This design was run with modified .lib files in place of the original ASAP7 PDK's. Gate delays, capacitances and power were changed (see the excerpt below), so these are not the results of the original ASAP7. The PDK's .lef, .gds and wire RC files are unchanged.

$ cat config.mk
export PLATFORM = asap7
export DESIGN_NAME = traffic_phase_fsm
export DESIGN_NICKNAME = d
export VERILOG_FILES = /design/src/rtl/traffic_phase_fsm.sv
export SDC_FILE = /design/constraint.sdc
export NUM_CORES = 1
export LEC_CHECK = 0
export ABC_CLOCK_PERIOD_IN_PS = 226
export BUFFER_PORTS_ARGS = -buffer_cell BUFx2_ASAP7_75t_R
export CELL_PAD_IN_SITES_DETAIL_PLACEMENT = 1
export CELL_PAD_IN_SITES_GLOBAL_PLACEMENT = 1
export CORE_MARGIN = 3
export CORE_UTILIZATION = 44
export CORNER = TC
export DETAILED_ROUTE_END_ITERATION = 10
export PLACE_DENSITY = 0.81
export SYNTH_ARGS = -nofsm -noshare
export SYNTH_HDL_FRONTEND = slang
export SYNTH_SLANG_ARGS = --single-unit
export TC_NLDM_LIB_FILES = /design/modified/asap7sc7p5t_AO_RVT_TT_nldm_211120.lib /design/modified/asap7sc7p5t_INVBUF_RVT_TT_nldm_220122.lib /design/modified/asap7sc7p5t_OA_RVT_TT_nldm_211120.lib /design/modified/asap7sc7p5t_SIMPLE_RVT_TT_nldm_211120.lib /design/modified/asap7sc7p5t_SEQ_RVT_TT_nldm_220123.lib
$ cat constraint.sdc
# times in ps, capacitances in fF
create_clock -name clk -period 226 [get_ports clk]
set_input_delay 11.3 -clock clk [delete_from_list [all_inputs] [get_ports clk]]
set_output_delay 11.3 -clock clk [all_outputs]
set_load 1 [all_outputs]
$ cat src/rtl/traffic_phase_fsm.sv
// ---------------------------------------------------------------------------
// traffic_phase_fsm
//
// Phase sequencer for a two-road (NS/EW) intersection. It sits downstream of
// the configurable phase timer: each signal_change pulse from the timer means
// the current timed phase has expired. Whenever a phase is entered, or a
// green phase is re-armed for another timer period, the sequencer sends the
// timer a one-cycle timer_trigger pulse so the timer starts counting again.
// Pedestrian requests are latched until the walk phase serves them. The
// emergency input forces all-red and overrides everything else.
//
// Parameters
//   GREEN_PERIODS  timer expiries spent in each green phase (>= 1)
//   PERIOD_W       width of the green period counter
//
// Ports
//   clk               in   rising-edge clock
//   rst_n             in   asynchronous active-low reset
//   signal_change     in   1-cycle pulse from the timer: current phase expired
//   emergency         in   level; forces all-red while high
//   ped_request       in   any high sample sets the pending walk request
//   timer_trigger     out  registered 1-cycle pulse: (re)start the timer
//   ns_light          out  00=RED 01=YELLOW 10=GREEN
//   ew_light          out  same encoding as ns_light
//   ped_walk          out  high only during the pedestrian walk phase
//   emergency_active  out  high only during the emergency phase
// ---------------------------------------------------------------------------
module traffic_phase_fsm #(
    parameter int GREEN_PERIODS = 2,
    parameter int PERIOD_W      = $clog2(GREEN_PERIODS + 1)
) (
    input  logic       clk,
    input  logic       rst_n,
    input  logic       signal_change,
    input  logic       emergency,
    input  logic       ped_request,
    output logic       timer_trigger,
    output logic [1:0] ns_light,
    output logic [1:0] ew_light,
    output logic       ped_walk,
    output logic       emergency_active
);

    typedef enum logic [2:0] {
        ALL_RED_B = 3'd0,
        NS_GREEN  = 3'd1,
        NS_YELLOW = 3'd2,
        ALL_RED_A = 3'd3,
        EW_GREEN  = 3'd4,
        EW_YELLOW = 3'd5,
        PED_WALK  = 3'd6,
        EMERG     = 3'd7
    } state_t;

    localparam logic [1:0] RED    = 2'b00;
    localparam logic [1:0] YELLOW = 2'b01;
    localparam logic [1:0] GREEN  = 2'b10;

    localparam logic [PERIOD_W-1:0] LAST_PERIOD = PERIOD_W'(GREEN_PERIODS - 1);
    localparam logic [PERIOD_W-1:0] ONE_PERIOD  = PERIOD_W'(1);

    state_t              state;
    logic                ped_pending;
    logic [PERIOD_W-1:0] green_cnt;
    logic                start_flag;

    // Output pattern {ns_light, ew_light, ped_walk, emergency_active} for the
    // state being entered, so every output is registered together with the
    // state and changes on the very edge the state changes.
    function automatic logic [5:0] outputs_for(input state_t s);
        case (s)
            NS_GREEN:  return {GREEN,  RED,    2'b00};
            NS_YELLOW: return {YELLOW, RED,    2'b00};
            EW_GREEN:  return {RED,    GREEN,  2'b00};
            EW_YELLOW: return {RED,    YELLOW, 2'b00};
            PED_WALK:  return {RED,    RED,    2'b10};
            EMERG:     return {RED,    RED,    2'b01};
            default:   return {RED,    RED,    2'b00};
        endcase
    endfunction

    // Whole sequencer in one clocked block. Priority from highest to lowest:
    // emergency, leaving emergency, the post-reset start pulse, then a timer
    // expiry. timer_trigger defaults low each cycle so it can only ever be a
    // single-cycle pulse. A pedestrian request is latched first; the clear on
    // walk entry is written afterwards but reloads ped_request, so a request
    // arriving on that same edge still wins.
    always_ff @(posedge clk or negedge rst_n) begin
        if (!rst_n) begin
            state            <= ALL_RED_B;
            ns_light         <= RED;
            ew_light         <= RED;
            ped_walk         <= 1'b0;
            emergency_active <= 1'b0;
            timer_trigger    <= 1'b0;
            ped_pending      <= 1'b0;
            green_cnt        <= '0;
            start_flag       <= 1'b1;
        end else begin
            timer_trigger <= 1'b0;
            if (ped_request) begin
                ped_pending <= 1'b1;
            end

            if (emergency) begin
                // No trigger on entry; the timer is held by emergency itself.
                // The start pulse is dropped because the exit pulse restarts
                // the timer anyway.
                if (state != EMERG) begin
                    state <= EMERG;
                    {ns_light, ew_light, ped_walk, emergency_active} <= outputs_for(EMERG);
                    green_cnt  <= '0;
                    start_flag <= 1'b0;
                end
            end else if (state == EMERG) begin
                state <= ALL_RED_B;
                {ns_light, ew_light, ped_walk, emergency_active} <= outputs_for(ALL_RED_B);
                green_cnt     <= '0;
                timer_trigger <= 1'b1;
            end else if (start_flag) begin
                timer_trigger <= 1'b1;
                start_flag    <= 1'b0;
            end else if (signal_change) begin
                case (state)
                    NS_GREEN: begin
                        if (green_cnt == LAST_PERIOD) begin
                            state <= NS_YELLOW;
                            {ns_light, ew_light, ped_walk, emergency_active} <= outputs_for(NS_YELLOW);
                            green_cnt <= '0;
                        end else begin
                            green_cnt <= green_cnt + ONE_PERIOD;
                        end
                        timer_trigger <= 1'b1;
                    end
                    NS_YELLOW: begin
                        state <= ALL_RED_A;
                        {ns_light, ew_light, ped_walk, emergency_active} <= outputs_for(ALL_RED_A);
                        green_cnt     <= '0;
                        timer_trigger <= 1'b1;
                    end
                    ALL_RED_A: begin
                        state <= EW_GREEN;
                        {ns_light, ew_light, ped_walk, emergency_active} <= outputs_for(EW_GREEN);
                        green_cnt     <= '0;
                        timer_trigger <= 1'b1;
                    end
                    EW_GREEN: begin
                        if (green_cnt == LAST_PERIOD) begin
                            state <= EW_YELLOW;
                            {ns_light, ew_light, ped_walk, emergency_active} <= outputs_for(EW_YELLOW);
                            green_cnt <= '0;
                        end else begin
                            green_cnt <= green_cnt + ONE_PERIOD;
                        end
                        timer_trigger <= 1'b1;
                    end
                    EW_YELLOW: begin
                        state <= ALL_RED_B;
                        {ns_light, ew_light, ped_walk, emergency_active} <= outputs_for(ALL_RED_B);
                        green_cnt     <= '0;
                        timer_trigger <= 1'b1;
                    end
                    ALL_RED_B: begin
                        if (ped_pending) begin
                            state <= PED_WALK;
                            {ns_light, ew_light, ped_walk, emergency_active} <= outputs_for(PED_WALK);
                            ped_pending <= ped_request;
                        end else begin
                            state <= NS_GREEN;
                            {ns_light, ew_light, ped_walk, emergency_active} <= outputs_for(NS_GREEN);
                        end
                        green_cnt     <= '0;
                        timer_trigger <= 1'b1;
                    end
                    PED_WALK: begin
                        state <= NS_GREEN;
                        {ns_light, ew_light, ped_walk, emergency_active} <= outputs_for(NS_GREEN);
                        green_cnt     <= '0;
                        timer_trigger <= 1'b1;
                    end
                    default: begin
                        state <= ALL_RED_B;
                        {ns_light, ew_light, ped_walk, emergency_active} <= outputs_for(ALL_RED_B);
                        green_cnt     <= '0;
                        timer_trigger <= 1'b1;
                    end
                endcase
            end
        end
    end

endmodule

$ cat asap7_excerpts/config.mk
# From asap7/config.mk (excerpt)
# The design's config.mk overrides what is set with ?=.
export DONT_USE_CELLS          = *x1p*_ASAP7* *xp*_ASAP7*
export DONT_USE_CELLS          += SDF* ICG*
export MIN_ROUTING_LAYER       ?= M2
export MIN_CLK_ROUTING_LAYER   ?= M4
export MAX_ROUTING_LAYER       ?= M7
$ cat asap7_excerpts/tech.lef
# From asap7/lef/asap7_tech_1x_201209.lef (excerpt)
LAYER M1
  TYPE ROUTING ;
  DIRECTION VERTICAL ;
  PITCH 0.036 ;
  WIDTH 0.018 ;
END M1
LAYER M2
  TYPE ROUTING ;
  DIRECTION HORIZONTAL ;
  WIDTH 0.018 ;
  PITCH 0.045 0.036 ;
END M2
LAYER M3
  TYPE ROUTING ;
  DIRECTION VERTICAL ;
  PITCH 0.036 ;
  WIDTH 0.018 ;
END M3
LAYER M4
  TYPE ROUTING ;
  DIRECTION HORIZONTAL ;
  PITCH 0.048 ;
  WIDTH 0.024 ;
END M4
LAYER M5
  TYPE ROUTING ;
  DIRECTION VERTICAL ;
  PITCH 0.048 ;
  WIDTH 0.024 ;
END M5
LAYER M6
  TYPE ROUTING ;
  DIRECTION HORIZONTAL ;
  PITCH 0.064 ;
  WIDTH 0.032 ;
END M6
LAYER M7
  TYPE ROUTING ;
  DIRECTION VERTICAL ;
  PITCH 0.064 ;
  WIDTH 0.032 ;
  TYPE ROUTING ;
  DIRECTION VERTICAL ;
END M7
# From asap7/lef/asap7sc7p5t_28_R_1x_220121a.lef (excerpt)
SITE asap7sc7p5t
  CLASS CORE ;
  SIZE 0.054 BY 0.270 ;
END asap7sc7p5t
$ cat asap7_excerpts/setRC.tcl
# From asap7/setRC.tcl (excerpt)
# kohm/um and fF/um, for estimates until the routed wires are extracted.
set_layer_rc -layer M2 -resistance 4.62311E-02 -capacitance 1.84542E-01
set_layer_rc -layer M3 -resistance 3.63251E-02 -capacitance 1.53955E-01
set_layer_rc -layer M4 -resistance 2.03083E-02 -capacitance 1.89434E-01
set_layer_rc -layer M5 -resistance 1.93005E-02 -capacitance 1.71593E-01
set_layer_rc -layer M6 -resistance 1.18619E-02 -capacitance 1.76146E-01
set_layer_rc -layer M7 -resistance 1.25311E-02 -capacitance 1.47030E-01
set_wire_rc -signal -resistance 3.23151E-02 -capacitance 1.73323E-01
set_wire_rc -clock -resistance 5.13971E-02 -capacitance 1.44549E-01
$ cat asap7_excerpts/modified/cells.lib
/* Modified .lib (not the original ASAP7 values) */
/* Excerpt of the modified library that the flow read. Cells: for some kinds of gate, the type with
   the most total area after synthesis of run 1. Some cells of the worst setup path after layout of
   run 1 are included. Delay tables are given for some arcs of that path, cut to the rows and
   columns near its slews and loads. Of an arc's conditions, only those that set its delay on the
   path are kept. The other tables are samples, cut to their first index points. All files have the
   units and conditions of the first. Other cells, attributes and tables are omitted. */
/* /design/modified/asap7sc7p5t_AO_RVT_TT_nldm_211120.lib (modified) */
library (asap7sc7p5t_AO_RVT_TT_nldm_211120) {
  delay_model : table_lookup;
  capacitive_load_unit (1,ff);
  leakage_power_unit : "1pW";
  time_unit : "1ps";
  voltage_unit : "1V";
  nom_voltage : 0.7;
  lu_table_template (delay_template_7x7_x1) {
    variable_1 : input_net_transition;
    variable_2 : total_output_net_capacitance;
  }
  cell (AO21x1_ASAP7_75t_R) {
    area : 0.08748;
    leakage_power () {
      value : 88.5731;
    }
    pin (Y) {
      direction : output;
      function : "(A1 * A2) + (B)";
      max_capacitance : 46.08;
    }
    pin (A1) {
      direction : input;
      capacitance : 0.606067;
    }
    pin (A2) {
      direction : input;
      capacitance : 0.621322;
    }
    pin (B) {
      direction : input;
      capacitance : 0.622103;
    }
  }
  cell (AO221x2_ASAP7_75t_R) {
    area : 0.16038;
    pin (Y) {
      direction : output;
      function : "(A1 * A2) + (B1 * B2) + (C)";
      max_capacitance : 92.16;
      timing () {
        related_pin : "B2";
        timing_sense : positive_unate;
        timing_type : combinational;
        when : "(A1 * !A2 * B1 * !C)";
        cell_rise (delay_template_7x7_x1) {
          index_1 ("20, 40, 80");
          index_2 ("1.44, 2.88, 5.76");
          values ( \
            "22.8762, 25.968, 31.0896", \
            "26.1491, 29.2437, 34.3803", \
            "31.329, 34.5616, 39.8033" \
          );
        }
      }
    }
    pin (A1) {
      direction : input;
      capacitance : 0.513772;
    }
    pin (A2) {
      direction : input;
      capacitance : 0.476476;
    }
    pin (B1) {
      direction : input;
      capacitance : 0.564139;
    }
    pin (B2) {
      direction : input;
      capacitance : 0.52834;
    }
    pin (C) {
      direction : input;
      capacitance : 0.524598;
    }
  }
}
/* /design/modified/asap7sc7p5t_INVBUF_RVT_TT_nldm_220122.lib (modified) */
library (asap7sc7p5t_INVBUF_RVT_TT_nldm_211120) {
  lu_table_template (delay_template_7x7_x1) {
    variable_1 : input_net_transition;
    variable_2 : total_output_net_capacitance;
  }
  power_lut_template (power_template_7x7_x1) {
    variable_1 : input_transition_time;
    variable_2 : total_output_net_capacitance;
  }
  cell (BUFx3_ASAP7_75t_R) {
    area : 0.08748;
    pin (Y) {
      direction : output;
      function : "A";
      max_capacitance : 92.16;
      timing () {
        related_pin : "A";
        timing_sense : positive_unate;
        timing_type : combinational;
        cell_rise (delay_template_7x7_x1) {
          index_1 ("5, 10, 20");
          index_2 ("5.76, 11.52, 23.04");
          values ( \
            "19.3286, 26.2594, 39.7872", \
            "20.8752, 27.8138, 41.3319", \
            "23.7257, 30.5899, 44.1129" \
          );
        }
      }
    }
    pin (A) {
      direction : input;
      capacitance : 0.572927;
    }
  }
  cell (BUFx6f_ASAP7_75t_R) {
    area : 0.1458;
    leakage_power () {
      value : 225.1;
    }
    pin (Y) {
      direction : output;
      function : "A";
      max_capacitance : 184.32;
    }
    pin (A) {
      direction : input;
      capacitance : 1.09461;
    }
  }
  cell (INVx1_ASAP7_75t_R) {
    area : 0.04374;
    leakage_power () {
      value : 47.0661;
    }
    pin (Y) {
      direction : output;
      function : "!A";
      max_capacitance : 46.08;
      internal_power () {
        related_pin : "A";
        rise_power (power_template_7x7_x1) {
          index_1 ("5, 10");
          index_2 ("0.72, 1.44");
          values ( \
            "0.217621, 0.223315", \
            "0.208064, 0.213436" \
          );
        }
      }
    }
    pin (A) {
      direction : input;
      capacitance : 0.657124;
    }
  }
  cell (INVx2_ASAP7_75t_R) {
    area : 0.05832;
    pin (Y) {
      direction : output;
      function : "!A";
      max_capacitance : 92.16;
      timing () {
        related_pin : "A";
        timing_sense : negative_unate;
        timing_type : combinational;
        cell_rise (delay_template_7x7_x1) {
          index_1 ("20, 40, 80");
          index_2 ("1.44, 2.88, 5.76, 11.52");
          values ( \
            "9.29939, 12.4481, 17.4556, 26.9748", \
            "12.4899, 16.8701, 23.3614, 33.2642", \
            "16.8209, 22.8838, 32.0043, 45.25" \
          );
        }
      }
    }
    pin (A) {
      direction : input;
      capacitance : 1.26438;
    }
  }
}
/* /design/modified/asap7sc7p5t_OA_RVT_TT_nldm_211120.lib (modified) */
library (asap7sc7p5t_OA_RVT_TT_nldm_211120) {
  lu_table_template (delay_template_7x7_x1) {
    variable_1 : input_net_transition;
    variable_2 : total_output_net_capacitance;
  }
  cell (OA211x2_ASAP7_75t_R) {
    area : 0.11664;
    pin (Y) {
      direction : output;
      function : "(A1 * B * C) + (A2 * B * C)";
      max_capacitance : 92.16;
      timing () {
        related_pin : "C";
        timing_sense : positive_unate;
        timing_type : combinational;
        when : "(A1 * !A2 * B)";
        cell_rise (delay_template_7x7_x1) {
          index_1 ("5, 10, 20");
          index_2 ("1.44, 2.88, 5.76");
          values ( \
            "25.0642, 28.8771, 35.2344", \
            "26.0344, 29.8557, 36.2204", \
            "27.7457, 31.5587, 37.9217" \
          );
        }
      }
    }
    pin (A1) {
      direction : input;
      capacitance : 0.536901;
    }
    pin (A2) {
      direction : input;
      capacitance : 0.568599;
    }
    pin (B) {
      direction : input;
      capacitance : 0.433193;
    }
    pin (C) {
      direction : input;
      capacitance : 0.444899;
    }
  }
  cell (OAI21x1_ASAP7_75t_R) {
    area : 0.11664;
    leakage_power () {
      value : 84.051;
    }
    pin (Y) {
      direction : output;
      function : "(!A1 * !A2) + (!B)";
      max_capacitance : 46.08;
    }
    pin (A1) {
      direction : input;
      capacitance : 1.22364;
    }
    pin (A2) {
      direction : input;
      capacitance : 1.04775;
    }
    pin (B) {
      direction : input;
      capacitance : 1.37576;
    }
  }
}
/* /design/modified/asap7sc7p5t_SIMPLE_RVT_TT_nldm_211120.lib (modified) */
library (asap7sc7p5t_SIMPLE_RVT_TT_nldm_211120) {
  lu_table_template (delay_template_7x7_x1) {
    variable_1 : input_net_transition;
    variable_2 : total_output_net_capacitance;
  }
  power_lut_template (power_template_7x7_x1) {
    variable_1 : input_transition_time;
    variable_2 : total_output_net_capacitance;
  }
  cell (AND3x1_ASAP7_75t_R) {
    area : 0.08748;
    leakage_power () {
      value : 86.6536;
    }
    pin (Y) {
      direction : output;
      function : "(A * B * C)";
      max_capacitance : 46.08;
      internal_power () {
        related_pin : "C";
        rise_power (power_template_7x7_x1) {
          index_1 ("5, 10");
          index_2 ("0.72, 1.44");
          values ( \
            "0.149994, 0.156537", \
            "0.145061, 0.151304" \
          );
        }
      }
    }
    pin (A) {
      direction : input;
      capacitance : 0.583857;
    }
    pin (B) {
      direction : input;
      capacitance : 0.547485;
    }
    pin (C) {
      direction : input;
      capacitance : 0.546767;
    }
  }
  cell (AND5x1_ASAP7_75t_R) {
    area : 0.11664;
    pin (Y) {
      direction : output;
      function : "(A * B * C * D * E)";
      max_capacitance : 368.64;
      timing () {
        related_pin : "D";
        timing_sense : positive_unate;
        timing_type : combinational;
        cell_rise (delay_template_7x7_x1) {
          index_1 ("20, 40");
          index_2 ("5.76, 11.52");
          values ( \
            "49.8037, 68.4013", \
            "52.2348, 70.8301" \
          );
        }
      }
    }
    pin (A) {
      direction : input;
      capacitance : 0.510299;
    }
    pin (B) {
      direction : input;
      capacitance : 0.462985;
    }
    pin (C) {
      direction : input;
      capacitance : 0.462067;
    }
    pin (D) {
      direction : input;
      capacitance : 0.463491;
    }
    pin (E) {
      direction : input;
      capacitance : 0.499974;
    }
  }
  cell (NAND2x1_ASAP7_75t_R) {
    area : 0.08748;
    leakage_power () {
      value : 70.2513;
    }
    pin (Y) {
      direction : output;
      function : "(!A) + (!B)";
      max_capacitance : 46.08;
      timing () {
        related_pin : "A";
        timing_sense : negative_unate;
        timing_type : combinational;
        cell_rise (delay_template_7x7_x1) {
          index_1 ("5, 10");
          index_2 ("0.72, 1.44, 2.88");
          values ( \
            "6.84889, 8.80526, 12.621", \
            "7.98105, 10.0016, 13.8047" \
          );
        }
      }
    }
    pin (A) {
      direction : input;
      capacitance : 1.00999;
    }
    pin (B) {
      direction : input;
      capacitance : 1.01014;
    }
  }
  cell (NOR2x1_ASAP7_75t_R) {
    area : 0.08748;
    leakage_power () {
      value : 78.7803;
    }
    pin (Y) {
      direction : output;
      function : "(!A * !B)";
      max_capacitance : 46.08;
      timing () {
        related_pin : "A";
        timing_sense : negative_unate;
        timing_type : combinational;
        cell_rise (delay_template_7x7_x1) {
          index_1 ("5, 10");
          index_2 ("0.72, 1.44");
          values ( \
            "6.83716, 8.90402", \
            "7.94484, 10.028" \
          );
        }
      }
    }
    pin (A) {
      direction : input;
      capacitance : 1.28174;
    }
    pin (B) {
      direction : input;
      capacitance : 1.30199;
    }
  }
  cell (OR3x1_ASAP7_75t_R) {
    area : 0.08748;
    leakage_power () {
      value : 61.2476;
    }
    pin (Y) {
      direction : output;
      function : "(A) + (B) + (C)";
      max_capacitance : 46.08;
      timing () {
        related_pin : "A";
        timing_sense : positive_unate;
        timing_type : combinational;
        cell_rise (delay_template_7x7_x1) {
          index_1 ("5, 10, 20");
          index_2 ("0.72, 1.44, 2.88");
          values ( \
            "8.64806, 10.6372, 14.4175", \
            "9.73726, 11.7227, 15.5089", \
            "11.606, 13.5962, 17.3866" \
          );
        }
      }
    }
    pin (A) {
      direction : input;
      capacitance : 0.739386;
    }
    pin (B) {
      direction : input;
      capacitance : 0.691328;
    }
    pin (C) {
      direction : input;
      capacitance : 0.691685;
    }
  }
  cell (TIEHIx1_ASAP7_75t_R) {
    area : 0.04374;
    leakage_power () {
      value : 0.561173;
    }
    pin (H) {
      direction : output;
      function : "1";
    }
  }
  cell (XNOR2x2_ASAP7_75t_R) {
    area : 0.16038;
    leakage_power () {
      value : 229.441;
    }
    pin (Y) {
      direction : output;
      function : "(A * B) + (!A * !B)";
      max_capacitance : 92.16;
      timing () {
        related_pin : "A";
        timing_sense : positive_unate;
        timing_type : combinational;
        when : "B";
        cell_rise (delay_template_7x7_x1) {
          index_1 ("5, 10");
          index_2 ("1.44, 2.88");
          values ( \
            "14.0768, 16.4524", \
            "14.819, 17.1943" \
          );
        }
      }
    }
    pin (A) {
      direction : input;
      capacitance : 0.826757;
    }
    pin (B) {
      direction : input;
      capacitance : 0.799296;
    }
  }
}
/* /design/modified/asap7sc7p5t_SEQ_RVT_TT_nldm_220123.lib (modified) */
library (asap7sc7p5t_SEQ_RVT_TT_nldm_220123) {
  lu_table_template (delay_template_7x7) {
    variable_1 : input_net_transition;
    variable_2 : total_output_net_capacitance;
  }
  power_lut_template (passive_power_template_7x1) {
    variable_1 : input_transition_time;
  }
  cell (DFFASRHQNx1_ASAP7_75t_R) {
    area : 0.37908;
    leakage_power () {
      value : 277.013;
    }
    pin (QN) {
      direction : output;
      function : "IQN";
      max_capacitance : 46.08;
      timing () {
        related_pin : "CLK";
        timing_sense : non_unate;
        timing_type : rising_edge;
        cell_fall (delay_template_7x7) {
          index_1 ("20, 40, 80");
          index_2 ("5.76, 11.52, 23.04");
          values ( \
            "49.7279, 62.2682, 84.7571", \
            "53.0175, 65.5667, 88.0382", \
            "57.7877, 70.3389, 92.8162" \
          );
        }
      }
    }
    pin (CLK) {
      direction : input;
      capacitance : 0.453641;
      internal_power () {
        when : "(!D * !RESETN * !SETN * !QN)";
        rise_power (passive_power_template_7x1) {
          index_1 ("5, 10, 20");
          values ( \
            "0.496646, 0.491241, 0.482164" \
          );
        }
      }
    }
    pin (D) {
      direction : input;
      capacitance : 0.550445;
    }
    pin (RESETN) {
      direction : input;
      capacitance : 0.724994;
    }
    pin (SETN) {
      direction : input;
      capacitance : 1.05786;
    }
    ff (IQN,IQNN) {
      clear : "!SETN";
      clocked_on : "CLK";
      next_state : "!D";
      preset : "!RESETN";
    }
  }
}
(results with the modified .lib)
# == Use of the excerpt's cells after synthesis of run 1 ==
# synth_cell_usage
cell,count,area_um2
DFFASRHQNx1,14,5.307
INVx1,13,0.569
AND3x1,6,0.525
AO21x1,6,0.525
BUFx6f,3,0.437
NOR2x1,5,0.437
OR3x1,4,0.350
AND5x1,2,0.233
OAI21x1,2,0.233
NAND2x1,2,0.175
AO221x2,1,0.160
XNOR2x2,1,0.160
OA211x2,1,0.117
BUFx3,1,0.087
INVx2,1,0.058
TIEHIx1,1,0.044
other types (9),17,1.852
total,80,11.270

# == Slew, load and delay along the final worst setup path of run 1 ==
# Extracted parasitics: loads include the wires, and delays are computed at the effective capacitance, not at the whole load.
# layout_launch
path_type,reg-to-reg
launch_clk_at_ps,36.3
# layout_path_arcs
cell,arc,edges,input_wire_delay_ps,input_slew_ps,load_fF,cell_delay_ps
DFFASRHQNx1,CLK -> QN,rise -> fall,0.0,21.7,6.59,51.6
INVx2,A -> Y,fall -> rise,0.4,37.1,4.19,18.9
AO221x2,B2 -> Y,rise -> rise,0.2,23.5,1.78,24.1
OA211x2,C -> Y,rise -> rise,0.1,12.2,1.72,27.1
BUFx3,A -> Y,rise -> rise,0.1,14.3,8.46,24.7
AND5x1,D -> Y,rise -> rise,1.0,27.0,0.73,34.4
AO21x2,B -> Y,rise -> rise,0.1,13.3,0.59,12.1
# layout_capture
arrival_time_ps,231.2
required_time_ps,252.2
setup_slack_ps,21.0

(results with the modified .lib)
==> flow_metrics.env, run 1 <==
export IMPL_status="complete, no violations"
export IMPL_r2r_start="state[2]$_DFFE_PN0P_"
export IMPL_grt_pass1_wl_um=383
export IMPL_yosysSeqAreaShare_pct=47.09
export IMPL_nFillCells=184
export IMPL_period_needed_ps=205.0
export IMPL_final_cell_mix="20 x BUFx2, 14 x DFFASRHQNx1, 14 x TIEHIx1, 13 x INVx1"
export IMPL_ys_seq_elements=14
export IMPL_cp_required_ps=252
export IMPL_grt_ovfl_total=0
export IMPL_postCtsResizedCells=0
export IMPL_critPathKind="reg2reg"
export IMPL_synth_largest_area_cell="DFFASRHQNx1"
export IMPL_postSynthAreaPerCell_um2=0.1409
export IMPL_cts_hold_buf=6
export IMPL_drc_errors=0
export IMPL_cp_num_buf_inv=2
export IMPL_io_pins=12
export IMPL_nNetsFinal=118
export IMPL_synthCells=80
export IMPL_cts_sinks=14
export IMPL_wl_per_cell_um=1.623
export IMPL_firstDrtPassIters=3
export IMPL_io_buffers=11
export IMPL_drive_gt1_share_pct=33.04
export IMPL_dieArea_um2=122.3
export IMPL_root_buffer="BUFx2"
export IMPL_post_dp_hpwl_um=182
export IMPL_wl_um=237
export IMPL_vias=825
export IMPL_slew_violations=0
export IMPL_cts_buffers=3
export IMPL_total_power_w=0.0004427
export IMPL_crit_start="state[2]$_DFFE_PN0P_"
export IMPL_ys_top_cells_by_area="DFFASRHQNx1 47%, INVx1 5.0%, AND3x1 4.7%"
export IMPL_yosysTopAreaCellShare_pct=47.09
export IMPL_start_util_pct=48.89
export IMPL_finClkSkew_ps=2.432
export IMPL_grt_max_degree=14
export IMPL_pwr_share_seq_pct=42.8
export IMPL_ir_drop_mv=8.814
export IMPL_p_switching_w=0.0001322
export IMPL_htreeDepth=1
export IMPL_clockBufferDepth=2
export IMPL_core_area_um2=23.05
export IMPL_grt_usage_pct=2.468
export IMPL_rows=17
export IMPL_final_common_cell="BUFx2"
export IMPL_hp_start="emergency"
export IMPL_insertion_delay_ps=36
export IMPL_hold_viol_final=0
export IMPL_slew_headroom_pct=83.36
export IMPL_globalplace_congestion=0.4639
export IMPL_fin_util_pct=60.85
export IMPL_rsz0062_at_grt="false"
export IMPL_postCtsSetupBuffers=0
export IMPL_path_max_fanout=11
export IMPL_hp_class="in2reg"
export IMPL_fp_dieW_um=11.06
export IMPL_ys_types=25
export IMPL_p_leak_nw=6.865
export IMPL_critPathCaptureType="flop"
export IMPL_area_growth_pct=24.45
export IMPL_yosysWarnings=1
export IMPL_cp_top_family="compound AO/OA/AOI/OAI gates"
export IMPL_cp_slowest_stage_delay_ps=52
export IMPL_crit_path_top_delay_cell="DFFASRHQNx1"
export IMPL_antenna_left=0
export IMPL_crit_chain="INVx2, AO221x2, OA211x2, BUFx3, AND5x1, AO21x2"
export IMPL_cts_tree="done"
export IMPL_p_int_w=0.0003105
export IMPL_syn_area_um2=11.27
export IMPL_rrSetupSlack_ps=21
export IMPL_vias_per_cell=5.651
export IMPL_worstMarginPinSlew_ps=53.25
export IMPL_tns_ps=0
export IMPL_clkPwrFrac_pct=13.0
export IMPL_antenna_cells=0
export IMPL_timing_fmax_mhz=4879
export IMPL_drt_iter0_drc=9
export IMPL_dieHeight_um=11.06
export IMPL_max_cap_viol_count=0
export IMPL_worst_setup_path_start_kind="flop"
export IMPL_setup_viol=0
export IMPL_cp_data_arrival_time_ps=231
export IMPL_timing_final_crit_share_pct=90.69
export IMPL_p_per_area_nw_per_um2=31560
export IMPL_p_comb_share_pct=44.2
export IMPL_clkTransAtPathRegs_ps=22
export IMPL_grt_pass1_vias=793
export IMPL_netSwitchingFraction_pct=29.87
## Yosys cell counts
library cell / n
AND3x1: 6
OA21x2: 2
AND5x1: 2
OA211x2: 1
BUFx4f: 1
AO21x1: 6
DFFASRHQNx1: 14
XNOR2x2: 1
AO221x1: 1
OR2x2: 2
AND4x2: 3
AOI21x1: 4
OAI21x1: 2
OR3x1: 4
INVx2: 1
AND2x2: 1
BUFx6f: 3
AND4x1: 2
INVx1: 13
NOR2x1: 5
BUFx3: 1
AO221x2: 1
NAND2x1: 2
AO21x2: 1
TIEHIx1: 1
## path summary, 6_finish.rpt
check,endpoint,cells past startpoint
worst min register to register,ns_light[0]$_DFFE_PN0P_,1
min in group asynchronous,start_flag$_DFFE_PN1P_,4
max in group asynchronous,timer_trigger$_DFF_PN0_,5
worst max-delay path,ns_light[1]$_DFFE_PN0P_,6
worst min-delay path,timer_trigger$_DFF_PN0_,3
worst max register to register,ns_light[1]$_DFFE_PN0P_,6
## per-layer routing
metal  wire length, um  track usage (%)  vias to the layer above
M1                   -                -                      318
M2                  88            4.807                      459
M3                 119            4.937                       35
M4                  14            1.007                       13
M5                  13            1.277                        0
M6                   0                0                        0
M7                   0                0                        -
## power groups by stage
stage / Clock (W) / Combinational [W] / Sequential (W)
floorplan: 0 / 0.000193 / 0.000181
global placement: 0 / 0.000193 / 0.000193
detailed placement: 0 / 0.000194 / 0.000193
CTS: 0.0000583 / 0.000198 / 0.000190
global route: 0.0000614 / 0.000206 / 0.000190
finish: 0.0000573 / 0.000196 / 0.000190
## layout make-up
cell class	count	area [um2]	share of cell area, %
flip-flops and latches	14	5.307	37.84
multi-input cells	46	4.651	33.16
repair buffers	20	1.502	10.71
well taps	34	0.9914	7.069
inverters	14	0.6269	4.470
tie cells	14	0.6124	4.366
clock buffers	4	0.3353	2.391
## worst register-to-register path, delay by kind of cell, from the launching register on
family / cells / stage delay [ps]
flip-flops: 1 / 52
AND/OR/NAND/NOR: 1 / 35
buffers and inverters: 2 / 44
AO/OA/AOI/OAI: 3 / 64
## registers in the layout, summed over array words and instances (netlist names)
name              cells
emergency_active      1
ew_light              2
green_cnt             2
ns_light              2
ped_pending           1
ped_walk              1
start_flag            1
state                 3
timer_trigger         1
## cell families after synthesis
group           synth area share (%)
buf+inv                        11.25
xor+xnor                       1.423
flops                          47.09
other cells                   0.3881
simple gates                   22.51
compound gates                 17.34
## through the flow
step	std cells	hold WS (ps)	setup WS [ps]	area [um2]
global route	146	7.145	14.89	14.03
global placement	136	27.05	26.97	13.25
finish	146	7.812	21.03	14.03
floorplan	93	-4.167	28.96	11.84
CTS	146	5.830	21.77	14.03
detailed placement	136	27.39	24.59	13.25
Power figures use the tool's default switching activity.
==> run 2: changes to the inputs <==
--- a/config.mk
+++ b/config.mk
@@ -14,6 +14,7 @@
 export CORNER = TC
 export DETAILED_ROUTE_END_ITERATION = 10
 export PLACE_DENSITY = 0.81
+export REMOVE_ABC_BUFFERS = 1
 export SYNTH_ARGS = -nofsm -noshare
 export SYNTH_HDL_FRONTEND = slang
 export SYNTH_SLANG_ARGS = --single-unit
(results with the modified .lib)
==> run 2 against run 1 <==
Against the previous run: critical path depth did not move; fmax fell by 4.2%; clock-buffer cell count did not move; first-iteration DRC count decreased by 33%; combinational power fell by 5%; cell area is 0.62% lower; sequential cell count unchanged; wire length unchanged; non-clock buffer count down 1; sequential share of layout area up 0.24 points; power down 0.92%; critical endpoint unchanged.
==> flow_metrics.env, run 2 (synthesis results as in run 1) <==
export IMPL_status="complete, no violations"
export IMPL_grt_pass1_vias=809
export IMPL_post_dp_hpwl_um=189.4
export IMPL_groute_layer_m2_usage_pct=4.667
export IMPL_dp_slack_ps=18.68
export IMPL_holdWs_ps=6.484
export IMPL_setup_viol=0
export IMPL_p_per_area_nw_per_um2=31470
export IMPL_crit_chain="NOR2x1, AO221x2, OA211x2, BUFx3, AND5x1, AO21x2"
export IMPL_vias=814
export IMPL_nFillCells=184
export IMPL_cp_top_family="compound AO/OA/AOI/OAI gates"
export IMPL_busiest_layer="M3"
export IMPL_wl_um=237
export IMPL_grt_usage_pct=2.406
export IMPL_clockBufferDepth=2
export IMPL_core_area_um2=23.05
export IMPL_area_growth_pct=23.68
export IMPL_clkTransAtPathRegs_ps=23
export IMPL_vias_per_cell=5.614
export IMPL_pwr_share_seq_pct=44.0
export IMPL_cts_tree="done"
export IMPL_slew_violations=0
export IMPL_cp_data_arrival_time_ps=240
export IMPL_io_buffers=11
export IMPL_finClkSkew_ps=3.187
export IMPL_rsz0062_at_grt="false"
export IMPL_dieArea_um2=122.3
export IMPL_drc_errors=0
export IMPL_cts_buffers=3
export IMPL_fp_dieW_um=11.06
export IMPL_hp_class="in2reg"
export IMPL_cts_sinks=14
export IMPL_p_switching_w=0.0001330
export IMPL_regMostFlops="state"
export IMPL_p_int_w=0.0003056
export IMPL_cp_required_ps=252
export IMPL_grt_max_degree=14
export IMPL_firstDrtPassIters=2
export IMPL_worst_setup_path_start_kind="flop"
export IMPL_largest_reg_flops=3
export IMPL_globalplace_congestion=0.4655
export IMPL_critPathKind="reg2reg"
export IMPL_critPathCaptureType="flop"
export IMPL_clkPwrFrac_pct=13.3
export IMPL_setup_slack_ps=12.08
export IMPL_grtUsagem3_pct=4.937
export IMPL_p_comb_share_pct=42.7
export IMPL_rrSetupSlack_ps=12
export IMPL_grtUsagem4_pct=1.267
export IMPL_crit_path_top_delay_cell="DFFASRHQNx1"
export IMPL_htreeDepth=1
export IMPL_path_max_fanout=11
export IMPL_wl_per_cell_um=1.634
export IMPL_dieHeight_um=11.06
export IMPL_p_leak_nw=6.804
export IMPL_drive_gt1_share_pct=32.43
export IMPL_slew_headroom_pct=82.94
export IMPL_rows=17
export IMPL_postCtsResizedCells=0
export IMPL_io_pins=12
export IMPL_tns_ps=0
export IMPL_nNetsFinal=117
export IMPL_cp_num_buf_inv=1
export IMPL_insertion_delay_ps=37
export IMPL_timing_fmax_mhz=4675
export IMPL_final_common_cell="BUFx2"
export IMPL_final_cell_mix="20 x BUFx2, 14 x DFFASRHQNx1, 14 x TIEHIx1, 13 x INVx1"
export IMPL_grt_ovfl_total=0
export IMPL_cp_slowest_stage_delay_ps=56
export IMPL_grt_pass1_wl_um=377
export IMPL_max_cap_viol_count=0
export IMPL_root_buffer="BUFx2"
export IMPL_period_needed_ps=213.9
export IMPL_antenna_cells=0
export IMPL_worstMarginPinSlew_ps=54.58
export IMPL_ir_drop_mv=10.09
export IMPL_start_util_pct=48.89
export IMPL_timing_final_crit_share_pct=94.65
export IMPL_hold_viol_final=0
export IMPL_netSwitchingFraction_pct=30.33
export IMPL_antenna_left=0
export IMPL_drt_iter0_drc=6
## run 2: area by class of cell
cell class	count	area, um2	area share [%]
Inverter	14	0.6269	4.498
Sequential cell	14	5.307	38.08
Tie cell	14	0.6124	4.393
Clock buffer	4	0.3353	2.406
Tap cell	34	0.9914	7.113
Timing Repair Buffer	19	1.414	10.15
Multi-Input combinational cell	46	4.651	33.37
## run 2: routing by layer
layer / up-vias / wire length, um
M4: 7 / 22
M5: 0 / 9
M1: 316 / -
M6: 0 / 0
M3: 42 / 121
M2: 449 / 84
M7: - / 0
## run 2: repair_timing
| item | in CTS | in global routing |
|---|---|---|
| endpoints found under the hold margin | 16 | 0 |
| setup buffers | 0 | 0 |
| hold buffers | 6 | 0 |
## run 2: metrics by stage
step / util [%] / instances / power [W] / instance area, um2
global placement: 57.12 / 135 / 0.0003803 / 13.17
floorplan: - / 88 / 0.0003338 / 11.20
global route: 60.47 / 145 / 0.0004534 / 13.94
CTS: 60.47 / 145 / 0.0004420 / 13.94
detailed placement: 57.12 / 135 / 0.0003834 / 13.17
finish: 60.47 / 145 / 0.0004386 / 13.94
## run 2: worst paths after layout
check                                   startpoint                       to  cells after the start
setup / recovery              state[1]$_DFFE_PN0P_  ns_light[1]$_DFFE_PN0P_                      6
hold / removal                           emergency  timer_trigger$_DFF_PN0_                      3
setup reg to reg              state[1]$_DFFE_PN0P_  ns_light[1]$_DFFE_PN0P_                      6
hold reg to reg            ns_light[0]$_DFFE_PN0P_  ns_light[0]$_DFFE_PN0P_                      1
max in group asynchronous                    rst_n     ped_walk$_DFFE_PN0P_                      5
min in group asynchronous                    rst_n   start_flag$_DFFE_PN1P_                      4
## run 2: worst register-to-register path, stage by stage (launching register included)
cell and delay [ps]:
DFFASRHQNx1 56, NOR2x1 21, AO221x2 26, OA211x2 27, BUFx3 25, AND5x1 36
AO21x2 12
## run 2: power by group through the flow
stage | Sequential (W) | Combinational [W] | Clock (W)
after floorplan | 0.000199 | 0.000135 | 0
after global placement | 0.000196 | 0.000184 | 0
after detailed placement | 0.000197 | 0.000186 | 0
after CTS | 0.000193 | 0.000189 | 0.0000594
after global routing | 0.000195 | 0.000196 | 0.0000624
final | 0.000193 | 0.000187 | 0.0000581
==> run 3: changes to the inputs <==
--- a/config.mk
+++ b/config.mk
@@ -5,7 +5,7 @@
 export SDC_FILE = /design/constraint.sdc
 export NUM_CORES = 1
 export LEC_CHECK = 0
-export ABC_CLOCK_PERIOD_IN_PS = 226
+export ABC_CLOCK_PERIOD_IN_PS = 200
 export BUFFER_PORTS_ARGS = -buffer_cell BUFx2_ASAP7_75t_R
 export CELL_PAD_IN_SITES_DETAIL_PLACEMENT = 1
 export CELL_PAD_IN_SITES_GLOBAL_PLACEMENT = 1
==> constraint.sdc (replaced) <==
# times in ps, capacitances in fF
create_clock -name clk -period 200 [get_ports clk]
set_input_delay 10 -clock clk [delete_from_list [all_inputs] [get_ports clk]]
set_output_delay 10 -clock clk [all_outputs]
set_load 1 [all_outputs]
(results with the modified .lib)
==> run 3 against run 2 <==
Against the previous run: die area did not move; via count rose by 5.7%; fmax rose by 9.8%; sequential share of layout area fell by 2.0 points; wire length rose by 11%; sequential cell count did not move; global-route usage rose by 0.29 points; power rose by 26%; register-to-register slack got worse by 7 ps; clock-buffer cell count did not move; critical path depth fell by 1; clock power rose by 13%; critical endpoint is now state[2]$_DFFE_PN0P_.
==> flow_metrics.env, run 3 (synthesis results as in run 1) <==
export IMPL_final_seq_area_um2=5.307
export IMPL_p_int_w=0.0003935
export IMPL_timing_fmax_mhz=5132
export IMPL_placed_cell_area_um2=13.92
export IMPL_largest_reg_flops=3
export IMPL_period_needed_ps=194.9
export IMPL_status="complete, no violations"
export IMPL_worstMarginPinSlew_ps=51.13
export IMPL_setup_slack_ps=5.147
export IMPL_dieArea_um2=122.3
export IMPL_dp_slack_ps=10.54
export IMPL_worst_hold_path_endpoint="ped_pending$_DFF_PN0_"
export IMPL_io_pins=12
export IMPL_final_common_cell="BUFx2"
export IMPL_r2r_start="state[0]$_DFFE_PN0P_"
export IMPL_io_buffers=11
export IMPL_grt_max_degree=14
export IMPL_slew_violations=0
export IMPL_root_buffer="BUFx2"
export IMPL_hp_class="in2reg"
export IMPL_ir_drop_mv=13.89
export IMPL_fin_util_pct=63.76
export IMPL_drc_errors=0
export IMPL_wl_per_cell_um=1.725
export IMPL_cts_buffers=3
export IMPL_antenna_left=0
export IMPL_critPathCaptureType="flop"
export IMPL_postCtsSetupBuffers=0
export IMPL_grt_pass1_wl_um=426
export IMPL_post_dp_hpwl_um=201.2
export IMPL_htreeDepth=1
export IMPL_start_util_pct=48.89
export IMPL_rsz0062_at_grt="false"
export IMPL_slew_headroom_pct=84.02
export IMPL_setup_viol=0
export IMPL_fp_dieW_um=11.06
export IMPL_groute_layer_m2_usage_pct=5.143
export IMPL_dieHeight_um=11.06
export IMPL_grt_pass1_vias=902
export IMPL_worst_setup_path_start_kind="flop"
export IMPL_core_area_um2=23.05
export IMPL_pwr_share_seq_pct=38.7
export IMPL_regMostFlops="state"
export IMPL_vias_per_cell=5.621
export IMPL_p_comb_share_pct=49.5
export IMPL_grt_usage_pct=2.697
export IMPL_firstDrtPassIters=2
export IMPL_nNetsFinal=125
export IMPL_clkPwrFrac_pct=11.9
export IMPL_fin_area_um2=14.70
export IMPL_globalplace_congestion=0.4608
export IMPL_rrSetupSlack_ps=5
export IMPL_cts_hold_buf=6
export IMPL_cts_tree="done"
export IMPL_grtUsagem3_pct=5.895
export IMPL_min_path_cells=4
export IMPL_max_cap_viol_count=0
export IMPL_timing_final_crit_share_pct=97.43
export IMPL_hold_viol_final=0
export IMPL_cts_sinks=14
export IMPL_hp_start="ped_request"
export IMPL_p_leak_nw=7.357
export IMPL_nFillCells=186
export IMPL_rr_worst_depth=5
export IMPL_clockBufferDepth=2
export IMPL_total_power_w=0.0005533
export IMPL_area_growth_pct=30.40
export IMPL_drt_iter0_drc=27
export IMPL_insertion_delay_ps=37
export IMPL_cp_data_arrival_time_ps=221
export IMPL_p_switching_w=0.0001598
export IMPL_grtUsagem4_pct=1.267
export IMPL_cp_required_ps=226
export IMPL_regToRegEndpoint="state[2]$_DFFE_PN0P_"
export IMPL_wl_um=264
export IMPL_busiest_layer="M3"
export IMPL_final_cell_mix="20 x BUFx2, 14 x DFFASRHQNx1, 14 x TIEHIx1, 13 x INVx1, 9 x BUFx3"
export IMPL_clkTransAtPathRegs_ps=23
export IMPL_path_max_fanout=7
export IMPL_critPathKind="reg2reg"
export IMPL_p_per_area_nw_per_um2=37650
export IMPL_finClkSkew_ps=3.087
export IMPL_postCtsResizedCells=0
export IMPL_netSwitchingFraction_pct=28.88
export IMPL_antenna_cells=0
export IMPL_grt_ovfl_total=0
export IMPL_rows=17
export IMPL_multi_input_area_um2=4.651
export IMPL_vias=860
export IMPL_drive_gt1_share_pct=36.97
==> run 3: cell count changes in the layout (fill, tap and decap cells not counted) <==
cell and delta:
BUFx6f +1, BUFx3 +7
==> run 3: cell type report <==
type                            count  share of cell area (%)
Clock buffer                        4                   2.282
Inverter                           14                   4.266
Multi-Input combinational cell     46                   31.65
Sequential cell                    14                   36.11
Tap cell                           34                   6.746
Tie cell                           14                   4.167
Timing Repair Buffer               27                   14.78
==> run 3: routing by layer <==
metal | part of all wire (%) | routed length [um] | vias up
M7 | 0 | 0 | -
M6 | 0 | 0 | 0
M5 | 2.7 | 7 | 0
M4 | 7.6 | 20 | 7
M3 | 53 | 141 | 38
M2 | 36 | 94 | 483
M1 | - | - | 332
==> run 3: per-stage QoR <==
step,instances,hold slack [ps],TNS (ps)
3_3_place_gp,143,25.91,0
2_1_floorplan,88,-5.467,-64.75
3_5_place_dp,143,26.11,0
5_1_grt,153,4.381,0
6_report,153,6.637,0
4_1_cts,153,5.599,0
==> run 3: worst max-delay path, cell delays in order (launching register included) <==
cell and delay [ps]:
DFFASRHQNx1 49, NOR2x1 15, AO221x2 27, OA211x2 41, NAND2x1 22, OA21x2 27
==> run 3: worst max path at each step <==
| stage | start | end | slack, ps | depth (start not counted) |
|---|---|---|---|---|
| after CTS | state[0]$_DFFE_PN0P_ | state[2]$_DFFE_PN0P_ | 6 | 5 |
| after global routing | state[0]$_DFFE_PN0P_ | state[2]$_DFFE_PN0P_ | 2 | 5 |
| final | state[0]$_DFFE_PN0P_ | state[2]$_DFFE_PN0P_ | 5 | 5 |
| after detailed placement | state[1]$_DFFE_PN0P_ | ew_light[1]$_DFFE_PN0P_ | 11 | 6 |
| after floorplan | state[0]$_DFFE_PN0P_ | state[2]$_DFFE_PN0P_ | -18 | 5 |
| after global placement | state[1]$_DFFE_PN0P_ | ns_light[1]$_DFFE_PN0P_ | 15 | 6 |
==> run 3: power groups by stage <==
stage | clock network (W) | logic (W) | registers (W)
after floorplan | 0 | 0.000153 | 0.000224
after global placement | 0 | 0.000267 | 0.000217
after detailed placement | 0 | 0.000271 | 0.000218
after CTS | 0.0000666 | 0.000275 | 0.000214
after global routing | 0.0000697 | 0.000285 | 0.000215
final | 0.0000657 | 0.000274 | 0.000214
